==> config.mk <==
export PLATFORM = ihp-sg13g2
export DESIGN_NAME = counter
export DESIGN_NICKNAME = d
export VERILOG_FILES = /design/src/rtl/counter_pkg.sv /design/src/rtl/counter.sv
export SDC_FILE = /design/constraint.sdc
export NUM_CORES = 1
export LEC_CHECK = 0
export BUFFER_PORTS_ARGS = -buffer_cell sg13g2_buf_1
export CORE_AREA = 18 18 81 84
export CTS_CLUSTER_DIAMETER = 40
export DETAILED_ROUTE_END_ITERATION = 12
export DIE_AREA = 0 0 99 102
export GPL_TIMING_DRIVEN = 1
export PLACE_DENSITY = 0.3
export SLEW_MARGIN = 5
export SYNTH_ARGS = -nofsm -noshare
export SYNTH_HDL_FRONTEND = slang
export SYNTH_SLANG_ARGS = --single-unit
==> constraint.sdc <==
create_clock -name clk -period 0.8 [get_ports clk]
set_clock_uncertainty 0.2 [all_clocks]
set_input_delay 0.04 -clock clk [delete_from_list [all_inputs] [get_ports clk]]
set_output_delay 0.04 -clock clk [all_outputs]
set_load 0.01 [all_outputs]
==> src/rtl/counter_pkg.sv <==
// Shared constants for the free-running modulo counter.
// Holds the default count width used by counter.
package counter_pkg;

  localparam int COUNTER_WIDTH = 4;

endpackage

==> src/rtl/counter.sv <==
// Modulo (MAX_VALUE+1) up-counter with terminal-count flag; count updates on the same edge, tc is combinational.
// No flow control: counts every cycle unless held in synchronous reset.
module counter
  import counter_pkg::*;
#(
  parameter int              WIDTH     = COUNTER_WIDTH,
  parameter longint unsigned MAX_VALUE = (64'd1 << WIDTH) - 64'd1
) (
  input  logic             clk,
  input  logic             reset,
  output logic [WIDTH-1:0] count,
  output logic             tc
);

  localparam logic [WIDTH-1:0] MAX_CNT = MAX_VALUE[WIDTH-1:0];

  generate
    if (WIDTH < 1 || WIDTH > 32) begin : g_bad_width
      $error("counter: WIDTH must be in 1..32");
    end
    if (MAX_VALUE < 64'd1 || MAX_VALUE > ((64'd1 << WIDTH) - 64'd1)) begin : g_bad_max
      $error("counter: MAX_VALUE must be in 1..2**WIDTH-1");
    end
  endgenerate

  logic [WIDTH-1:0] count_next;

  // >= also recovers from any out-of-range value by loading 0.
  always_comb begin
    count_next = count + WIDTH'(1);
    if (count >= MAX_CNT) begin
      count_next = '0;
    end
  end

  always_ff @(posedge clk) begin
    if (reset) begin
      count <= '0;
    end else begin
      count <= count_next;
    end
  end

  assign tc = (count == MAX_CNT);

`ifndef SYNTHESIS
  logic rst_seen;

  always_ff @(posedge clk) begin
    if (reset) begin
      rst_seen <= 1'b1;
    end
  end

  a_range : assert property (@(posedge clk) (rst_seen && !reset) |-> (count <= MAX_CNT))
    else $error("counter: count above MAX_VALUE after reset");
  a_wrap : assert property (@(posedge clk) (rst_seen && !reset && count == MAX_CNT) |=> (count == '0))
    else $error("counter: no wrap after MAX_VALUE");
  a_reset : assert property (@(posedge clk) reset |=> (count == '0))
    else $error("counter: reset did not clear count");
`endif

endmodule

; Word level (Yosys, flattened, before mapping)
; Cells that the tools add are included.
[word_totals]
output_inout_bits = 5
regBits = 4
inputBits = 2
[op_classes]
reduce_logical = 1
eq_ne = 1
magnitude_cmp = 1
add_sub_neg = 1
[op_table]
columns = operator, n
row1 = "4-bit by 1-bit adder with 4-bit output, second input constant", 1
row2 = "4-bit == test, second input constant", 1
row3 = "4-bit greater-or-equal comparator, second input constant", 1
row4 = 2-bit OR reduction, 1

; Logic depth before layout (Yosys ltp)
; Gate-level depths: netlist of run 1.
[logic_depth]
depth_word = 2
ltp_mapped = 3

; Least setup slack after synthesis of run 1
; OpenSTA, ideal clock, no wires.
[synth_timing]
path_type = register to register
from = reg count[0]
to = reg count[3]
slack_ps = -11
stages_incl_launch_ff = 4
arrival_time_ps = 491
setup_ps = 121
period_less_slack_ps = 811
n_path_buf = 0
path_cell_list = dfrbpq_1 -> nand3_1 -> xnor2_1 -> nor2_1
[synth_via]
elab_chain_cells = 2
[synth_lines]
columns = item, line
row1 = from (decl), counter.sv:11  ; output logic [WIDTH-1:0] count,
row2 = from (signal assigned), counter.sv:40  ; count <= count_next;
row3 = 4-bit greater-or-equal comparator, counter.sv:31  ; if (count >= MAX_CNT) begin
row4 = 2-bit OR reduction (no line), -
; Parallel ways exist; a longest one is shown, timed or not.
; A chain may end at the register's enable or synchronous reset.

; Worst setup path in the final report of run 1
; Ends and elaborated chain as after synthesis.

==> results of run 1 <==
[synth_stat cells]
cell / instances
dfrbpq_1: 4
inv_1: 1
nand2_1: 1
nand3_1: 1
nor2_1: 5
tiehi: 1
xnor2_1: 2
xor2_1: 1
[through the flow]
stage,hold slack [ps],cell area (sq um),setup WS (ps),utilization
CTS,158.2,455.4,-37.87,0.1136
global placement,26.88,393.7,9.762,0.09819
floorplan,-107.2,328.4,2.753,-
finish,139.5,462.7,-23.46,0.1154
global route,154.9,462.7,-82.04,0.1154
detailed placement,30.96,393.7,10.59,0.09819
[final timing paths]
path	slack, ps	cells after the start	endpoint
hold reg to reg	140	2	count[0]$_SDFF_PP0_
setup / recovery	-20	4	count[3]$_SDFF_PP0_
setup reg to reg	-20	4	count[3]$_SDFF_PP0_
hold / removal	140	2	count[0]$_SDFF_PP0_
[metal layers]
layer   vias to the layer above  global-route usage  routed length, um
Metal1                       82                   -                  -
Metal4                        0                   0                  0
Metal5                        -                   0                  0
Metal3                        0             0.02527                376
Metal2                       59             0.01598                227
[logic make-up after synthesis]
logic type,count (synthesis),share of synthesized area
and+or+nand+nor,7,0.1726
other,1,0.02381
buffers and inverters,1,0.01786
DFF,4,0.6429
xor gates and xnor gates,3,0.1429
[what timing repair did]
item / CTS / global route
resized for setup: 2 / 4
hold endpoints to repair: 4 / 0
setup buffers: 1 / 0
hold buffers: 1 / 0
pin swaps: 1 / 2
endpoints found under the setup margin: 1 / 5
[final cells by class]
| type | count | share of cell area |
|---|---|---|
| Multi-Input combinational cell | 10 | 0.2078 |
| Tie cell | 4 | 0.06275 |
| Sequential cell | 4 | 0.4353 |
| Timing Repair Buffer | 11 | 0.2078 |
| Clock buffer | 4 | 0.07451 |
| Inverter | 1 | 0.01176 |
[tightest hold or removal path: cells and delay by family (launching register included)]
| kind | cells | cell delay (ps) |
|---|---|---|
| simple gates | 1 | 30 |
| flops | 1 | 190 |
| buf+inv | 1 | 80 |
[power by group]
group          total, uW  switching, uW  internal, uW
clock                141           53.9          87.2
sequential           293           4.31           289
combinational       36.7           17.9          18.7
[placed cells by master, fill, tap and decap left out]
master / n
dfrbpq_2: 3
inv_1: 1
buf_2: 7
nor2_1: 5
dfrbpq_1: 1
nand2_1: 1
nand3_1: 1
xnor2_1: 2
tiehi: 4
buf_1: 7
xor2_1: 1
dlygate4sd3_1: 1
==> results.toml, run 1 <==
[clock_network]
cts.sinks = 4
clock_latency_ps = 130
root_buffer = "buf_2"
cts_tree = "built"
cts_buffer_depth = 2
clkTransAtPathRegs_ps = 30
ctsHtreeMaxLevel = 1
numCtsBuffers = 3

[worst_setup_path]
worstPathBufferInverterCount = 1
crit_path_max_fanout = 3
critPathSlowestCell = "dfrbpq_2"
cp_slowest_stage_delay_ps = 190
crit_chain = "nand3_1 -> buf_1 -> xnor2_1 -> nor2_1"
cp.arrival_ps = 640
startpoint_type = "register"
startpoint = "count[0]$_SDFF_PP0_"
reg2reg_from = "count[0]$_SDFF_PP0_"
worstSetupPathType = "register to register"
crit_required_ps = 620
cp_top_family = "flip-flops"
setup.worst_path.end_class = "register"

[min_path]
min_from = "count[0]$_SDFF_PP0_"
hp-class = "register to register"

[finish]
stdcell_count = 34
regMostFlops = "count"
nets = 37
multiInputGateArea_sq_um = 96.16
area_growth_pct = 51.79
reg.largest.list = "count (4)"
num-fill-cells = 315
largest_reg_flops = 4
insertedDiodeCount = 0
seq_area_sq_um = 201.4
drive_gt1_frac = 0.2941

[synthesis]
synth_cell_type_count = 8
synth_area_leaders = "dfrbpq_1, nor2_1, xnor2_1"
ys.warnings.count = 1
synth_top_area_frac = 0.6429
syn_avg_cell_area_sq_um = 19.05
synthCells = 16
ys_seq_area_frac = 0.6429
ys_ff_latch = 4
yosys.area.top_type = "dfrbpq_1"
syn-cell-area_sq_um = 304.8

[place]
place.detailed.hpwl_um = 496.1
io_buffers = 6
gp_congestion = 0.4676
dp.cells = 28

[pwr]
leakagePower_uw = 0.2204
finalPower_uw = 470.7
ir_drop_mv = 2.183
p_per_area_mw_per_mm2 = 1017

[routing]
drt_iter0_drc = 3
avgRoutedWirePerCell_um = 17.76
via_count = 141
antenna_left = 0
routed_wl_um = 604
drc = 0
vias_per_cell = 4.147
dr.pass1.iters = 2

[floorplan]
coreArea_sq_mm = 0.004010
die_area_sq_mm = 0.01010
initial_utilization = 0.07602
num_rows = 17
tap_cells = 0
io-pin-count = 7
fp.dieH_um = 102
dieWidth_um = 99

[job]
cap_violations = 0

[grt]
grt_pass1_vias = 158
grt_usage = 0.01064
grt_overflow = 0
grt_pass1_wl_um = 964
antenna_found_initial = 0
grt_max_degree = 5

[outcome]
failed_checks = "setup timing"
status = "complete, but fails checks"

[sta]
maxSlewHeadroom = 0.9652
hold_violations = 0
fin_crit_ps = 823.5
setup_tns_ps = -43.12
finalSetupViolCount = 2
report.final.slew_viol_count = 0
rsz0062_at_grt = "true"
fmax_mhz = 1214
fin_crit_sh = 1.029
tightest_slew_ps = 87.21
fin_ws_ps = -23.46
drv_fanout = 0
No activity file was read; power rests on OpenSTA's default activity.
==> run 2: changes to the inputs <==
==> constraint.sdc (replaced) <==
create_clock -name clk -period 0.8 [get_ports clk]
set_clock_uncertainty 0.2 [all_clocks]
set_input_delay 0.16 -clock clk [delete_from_list [all_inputs] [get_ports clk]]
set_output_delay 0.16 -clock clk [all_outputs]
set_load 0.01 [all_outputs]
==> run 2 against run 1 <==
The flow finishes with violations (hold timing, setup timing). Clock power about the same. Via count decreased by 3.5%. Wire length increased by 15%. Die area is the same. Global-route usage is 0.063 points higher. Sequential share of layout area is 7.4 points lower. Final area increased by 20%. Critical path type is now register to primary output. Non-clock buffer count grew 2.
==> results.toml, run 2 (synthesized netlist as in run 1, its figures left out) <==
[outcome]
status = "complete, but fails checks"
failed_checks = "hold timing, setup timing"

[finish]
num-fill-cells = 301
regMostFlops = "count"
reg.largest.list = "count (4)"
layout_common_cells = "buf_1, nor2_1, buf_2, buf_8, tiehi"
drive_gt1_frac = 0.4167
area_growth_pct = 82.74
final_util = 0.1389
largest_reg_flops = 4
final_common_cell = "buf_1"
multiInputGateArea_sq_um = 99.79
seq_area_sq_um = 201.4
nets = 39
insertedDiodeCount = 0

[routing]
routed_wl_um = 693
drt_iter0_drc = 0
via_count = 136
avgRoutedWirePerCell_um = 19.25
wl_metal3_um = 340
dr.pass1.iters = 1
metal4WireLength_um = 0
drc = 0
vias_per_cell = 3.778
antenna_left = 0
wl_metal2_um = 352

[clock_network]
numCtsBuffers = 3
clkTransAtPathRegs_ps = 30
cts.sinks = 4
root_buffer = "buf_2"
cts_buffer_depth = 2
cts_tree = "built"
hold_buffers = 0
ctsHtreeMaxLevel = 1
clock_latency_ps = 140

[sta]
fin_ws_ps = -164.2
tightest_slew_ps = 94.74
fin_crit_ps = 964.2
fmax_mhz = 1037
fin_crit_sh = 1.205
finalSetupViolCount = 7
hold_violations = 3
drv_fanout = 0
report.final.slew_viol_count = 0
maxSlewHeadroom = 0.9622
holdWs_ps = -5.235
rsz0062_at_grt = "true"

[pwr]
finalPower_uw = 512.7
ir_drop_mv = 1.950
sw_frac_of_total = 0.1674
cellInternalPower_uw = 426.7
p_sw_uw = 85.80
pwr-share-seq = 0.570
p_clk_frac = 0.279
leakagePower_uw = 0.2186
p_per_area_mw_per_mm2 = 920.4
pwr-share-comb = 0.151

[floorplan]
dieWidth_um = 99
initial_utilization = 0.07602
io-pin-count = 7
tap_cells = 0
die_area_sq_mm = 0.01010
num_rows = 17
fp.dieH_um = 102
coreArea_sq_mm = 0.004010

[worst_setup_path]
cp_slowest_stage_delay_ps = 190
crit_path_max_fanout = 2
critPathSlowestCell = "dfrbpq_2"
cp.arrival_ps = 600
setup.worst_path.end_class = "primary output"
worstSetupPathType = "register to primary output"
worstPathBufferInverterCount = 1
startpoint_type = "register"
cp_top_family = "flip-flops"
crit_chain = "nand3_1 -> nor2_1 -> buf_2"
crit_required_ps = 440

[place]
gp_congestion = 0.4542
io_buffers = 6

[job]
cap_violations = 0

[grt]
grt_usage = 0.01126
grt_max_degree = 5
grt_overflow = 0
grt_pass1_vias = 145
grt_pass1_wl_um = 1008
antenna_found_initial = 0

[min_path]
hp-class = "input pin to register"
-- run 2: cell count changes in the layout (fill, tap and decap cells not counted) --
cell	previous run	this run
buf_4	0	1
buf_1	7	6
buf_8	0	5
nand2_2	0	1
nand2_1	1	0
buf_2	7	5
dlygate4sd3_1	1	0
-- run 2: cell type report --
cell class | count | share of cell area
Clock buffer | 4 | 0.06189
Inverter | 1 | 0.009772
Sequential cell | 4 | 0.3616
Tie cell | 4 | 0.05212
Multi-Input combinational cell | 10 | 0.1792
Timing Repair Buffer | 13 | 0.3355
-- run 2: power groups by stage --
stage               registers [uW]  logic (uW)  clock network, uW
finish                         292        77.7                143
global placement               292        36.6                  0
detailed placement             293        36.5                  0
global route                   292        84.6                159
floorplan                      298        11.2                  0
CTS                            290        54.7                150
-- run 2: what timing repair did --
item / in CTS / in global routing
setup buffers: 1 / 2
pin swaps: 1 / 2
gates cloned: 0 / 0
endpoints found under the hold margin: 0 / 0
resized for setup: 6 / 9
setup endpoints to repair: 6 / 8
-- run 2: through the flow --
stage | cells | worst slack, ps | instance area (sq um) | TNS, ps
final | 36 | -164.2 | 557.0 | -588.6
after detailed placement | 29 | -40.99 | 404.6 | -68.12
after CTS | 34 | -175.6 | 482.6 | -455.2
after global placement | 29 | -27.74 | 404.6 | -49.08
after floorplan | 19 | -8.040 | 328.4 | -16.04
after global routing | 36 | -216.7 | 557.0 | -876.7
-- run 2: final timing paths --
path | depth (start not counted) | end | slack (ps) | from
worst max-delay path | 3 | tc | -160 | count[2]$_SDFF_PP0_
worst min-delay path | 2 | count[0]$_SDFF_PP0_ | -5 | reset
worst max register to register | 5 | count[1]$_SDFF_PP0_ | -70 | count[1]$_SDFF_PP0_
worst min register to register | 2 | count[0]$_SDFF_PP0_ | 150 | count[0]$_SDFF_PP0_
-- run 2: per-layer routing --
metal   part of all wire  up-vias  global-route usage
Metal4                 0        0                   0
Metal1                 -       86                   -
Metal3              0.49        0             0.02304
Metal5                 0        -                   0
Metal2              0.51       50             0.02163
==> run 3: changes to the inputs <==
Clock period 0.8 ns to 1.2 ns, I/O delays scaled along.
==> run 3 against run 2 <==
The flow now finishes without violations. Setup slack better by 250 ps. Clock power shrank 42%. Highest routed layer unchanged. Critical path depth did not move. Largest cell class unchanged. Clock-buffer cell count fell by 1. Total power is 43% lower. Global-route usage fell by 0.073 points. Die area is the same. Core utilization is 4.0 points lower.
==> results.toml, run 3 (synthesized netlist as in run 1, its figures left out) <==
[worst_setup_path]
crit_chain = "nand3_1 -> nor2_1 -> buf_1"
cp_slowest_stage_delay_ps = 230
cp_top_family = "flip-flops"
critPathSlowestCell = "dfrbpq_1"
worstPathBufferInverterCount = 1
cp.arrival_ps = 670
crit_path_max_fanout = 5
setup.worst_path.end_class = "primary output"
worstSetupPathType = "register to primary output"
startpoint_type = "register"
crit_required_ps = 760

[floorplan]
dieWidth_um = 99
num_rows = 17
fp.dieH_um = 102
io-pin-count = 7
coreArea_sq_mm = 0.004010
tap_cells = 0
initial_utilization = 0.07602
die_area_sq_mm = 0.01010

[sta]
fin_crit_sh = 0.9279
hold_violations = 0
fin_crit_ps = 1113
drv_fanout = 0
report.final.slew_viol_count = 0
rsz0062_at_grt = "false"
setup_tns_ps = 0
holdWs_ps = 73.35
tightest_slew_ps = 107.9
maxSlewHeadroom = 0.9570
fmax_mhz = 898.1
finalSetupViolCount = 0

[place]
gp_congestion = 0.4570
dp.cells = 25
io_buffers = 6

[routing]
antenna_left = 0
vias_per_cell = 4.071
dr.pass1.iters = 2
routed_wl_um = 583
drc = 0
via_count = 114
drt_iter0_drc = 11
avgRoutedWirePerCell_um = 20.82

[grt]
grt_max_degree = 6
antenna_found_initial = 0
grt-busiest-layer = "Metal3"
grt_pass1_wl_um = 864
grt_overflow = 0
grt.metal3_usage = 0.02230
gr-usage-metal4 = 0
metal2_usage = 0.01928
grt_pass1_vias = 125
grt_usage = 0.01053

[pwr]
ir_drop_mv = 1.890
pwr-share-seq = 0.666
sw_frac_of_total = 0.1613
p_sw_uw = 47.36
cellInternalPower_uw = 246.0
leakagePower_uw = 0.2229
p_per_area_mw_per_mm2 = 738.7
pwr-share-comb = 0.054
p_clk_frac = 0.281

[finish]
final_util = 0.09910
reg.largest.list = "count (4)"
stdcell_count = 28
num-fill-cells = 317
multiInputGateArea_sq_um = 96.16
seq_area_sq_um = 196.0
area_growth_pct = 30.36
insertedDiodeCount = 0
largest_reg_flops = 4
drive_gt1_frac = 0.1071
nets = 32
regMostFlops = "count"
final_common_cell = "buf_1"
layout_common_cells = "buf_1, nor2_1, dfrbpq_1, tiehi, buf_2"

[clock_network]
cts_resized = 0
hold_buffers = 0
clkTransAtPathRegs_ps = 30
cts.sinks = 4
cts_tree = "built"
root_buffer = "buf_2"
numCtsBuffers = 3
cts_setup_buffers = 0
clock_latency_ps = 140
ctsHtreeMaxLevel = 1
cts_buffer_depth = 2

[job]
cap_violations = 0

[outcome]
status = "complete, no violations"

[min_path]
hp-class = "input pin to register"
[run 3: cell type report]
type,instances,area share
multi-input combinational,10,0.2420
inverter,1,0.01370
clock buffer,3,0.06849
timing repair buffer,6,0.1096
sequential,4,0.4931
tie,4,0.07306
[run 3: path summary, 6_finish.rpt]
| path | startpoint | endpoint | slack [ps] | cells past startpoint |
|---|---|---|---|---|
| worst min-delay path | reset | count[0]$_SDFF_PP0_ | 70 | 2 |
| worst min register to register | count[0]$_SDFF_PP0_ | count[0]$_SDFF_PP0_ | 120 | 1 |
| worst max-delay path | count[0]$_SDFF_PP0_ | tc | 90 | 3 |
| worst max register to register | count[0]$_SDFF_PP0_ | count[3]$_SDFF_PP0_ | 360 | 3 |
[run 3: worst reg2reg max path, stage delays in order (launching register included)]
cell	delay (ps)
dfrbpq_1	230
nand3_1	130
xnor2_1	120
nor2_1	50
[run 3: power by group through the flow]
stage / sequential, uW / clock [uW] / combinational (uW)
floorplan: 198 / 0 / 7.41
global placement: 197 / 0 / 16.3
detailed placement: 197 / 0 / 16.3
CTS: 196 / 85.2 / 16.4
global route: 196 / 94.6 / 19.1
finish: 195 / 82.4 / 15.8
[run 3: metal layers]
metal	routed length (um)	vias up	part of all wire
Metal5	0	-	0
Metal4	0	0	0
Metal3	304	0	0.52
Metal2	279	43	0.48
Metal1	-	71	-
[run 3: per-stage QoR]
| stage | instance area, sq um | total power [uW] | setup WS [ps] |
|---|---|---|---|
| after detailed placement | 370.1 | 213.7 | 206.8 |
| after floorplan | 326.6 | 205.3 | 308.6 |
| after CTS | 397.4 | 297.3 | 48.69 |
| final | 397.4 | 293.5 | 86.50 |
| after global routing | 397.4 | 310.0 | 20.52 |
| after global placement | 370.1 | 213.5 | 205.6 |
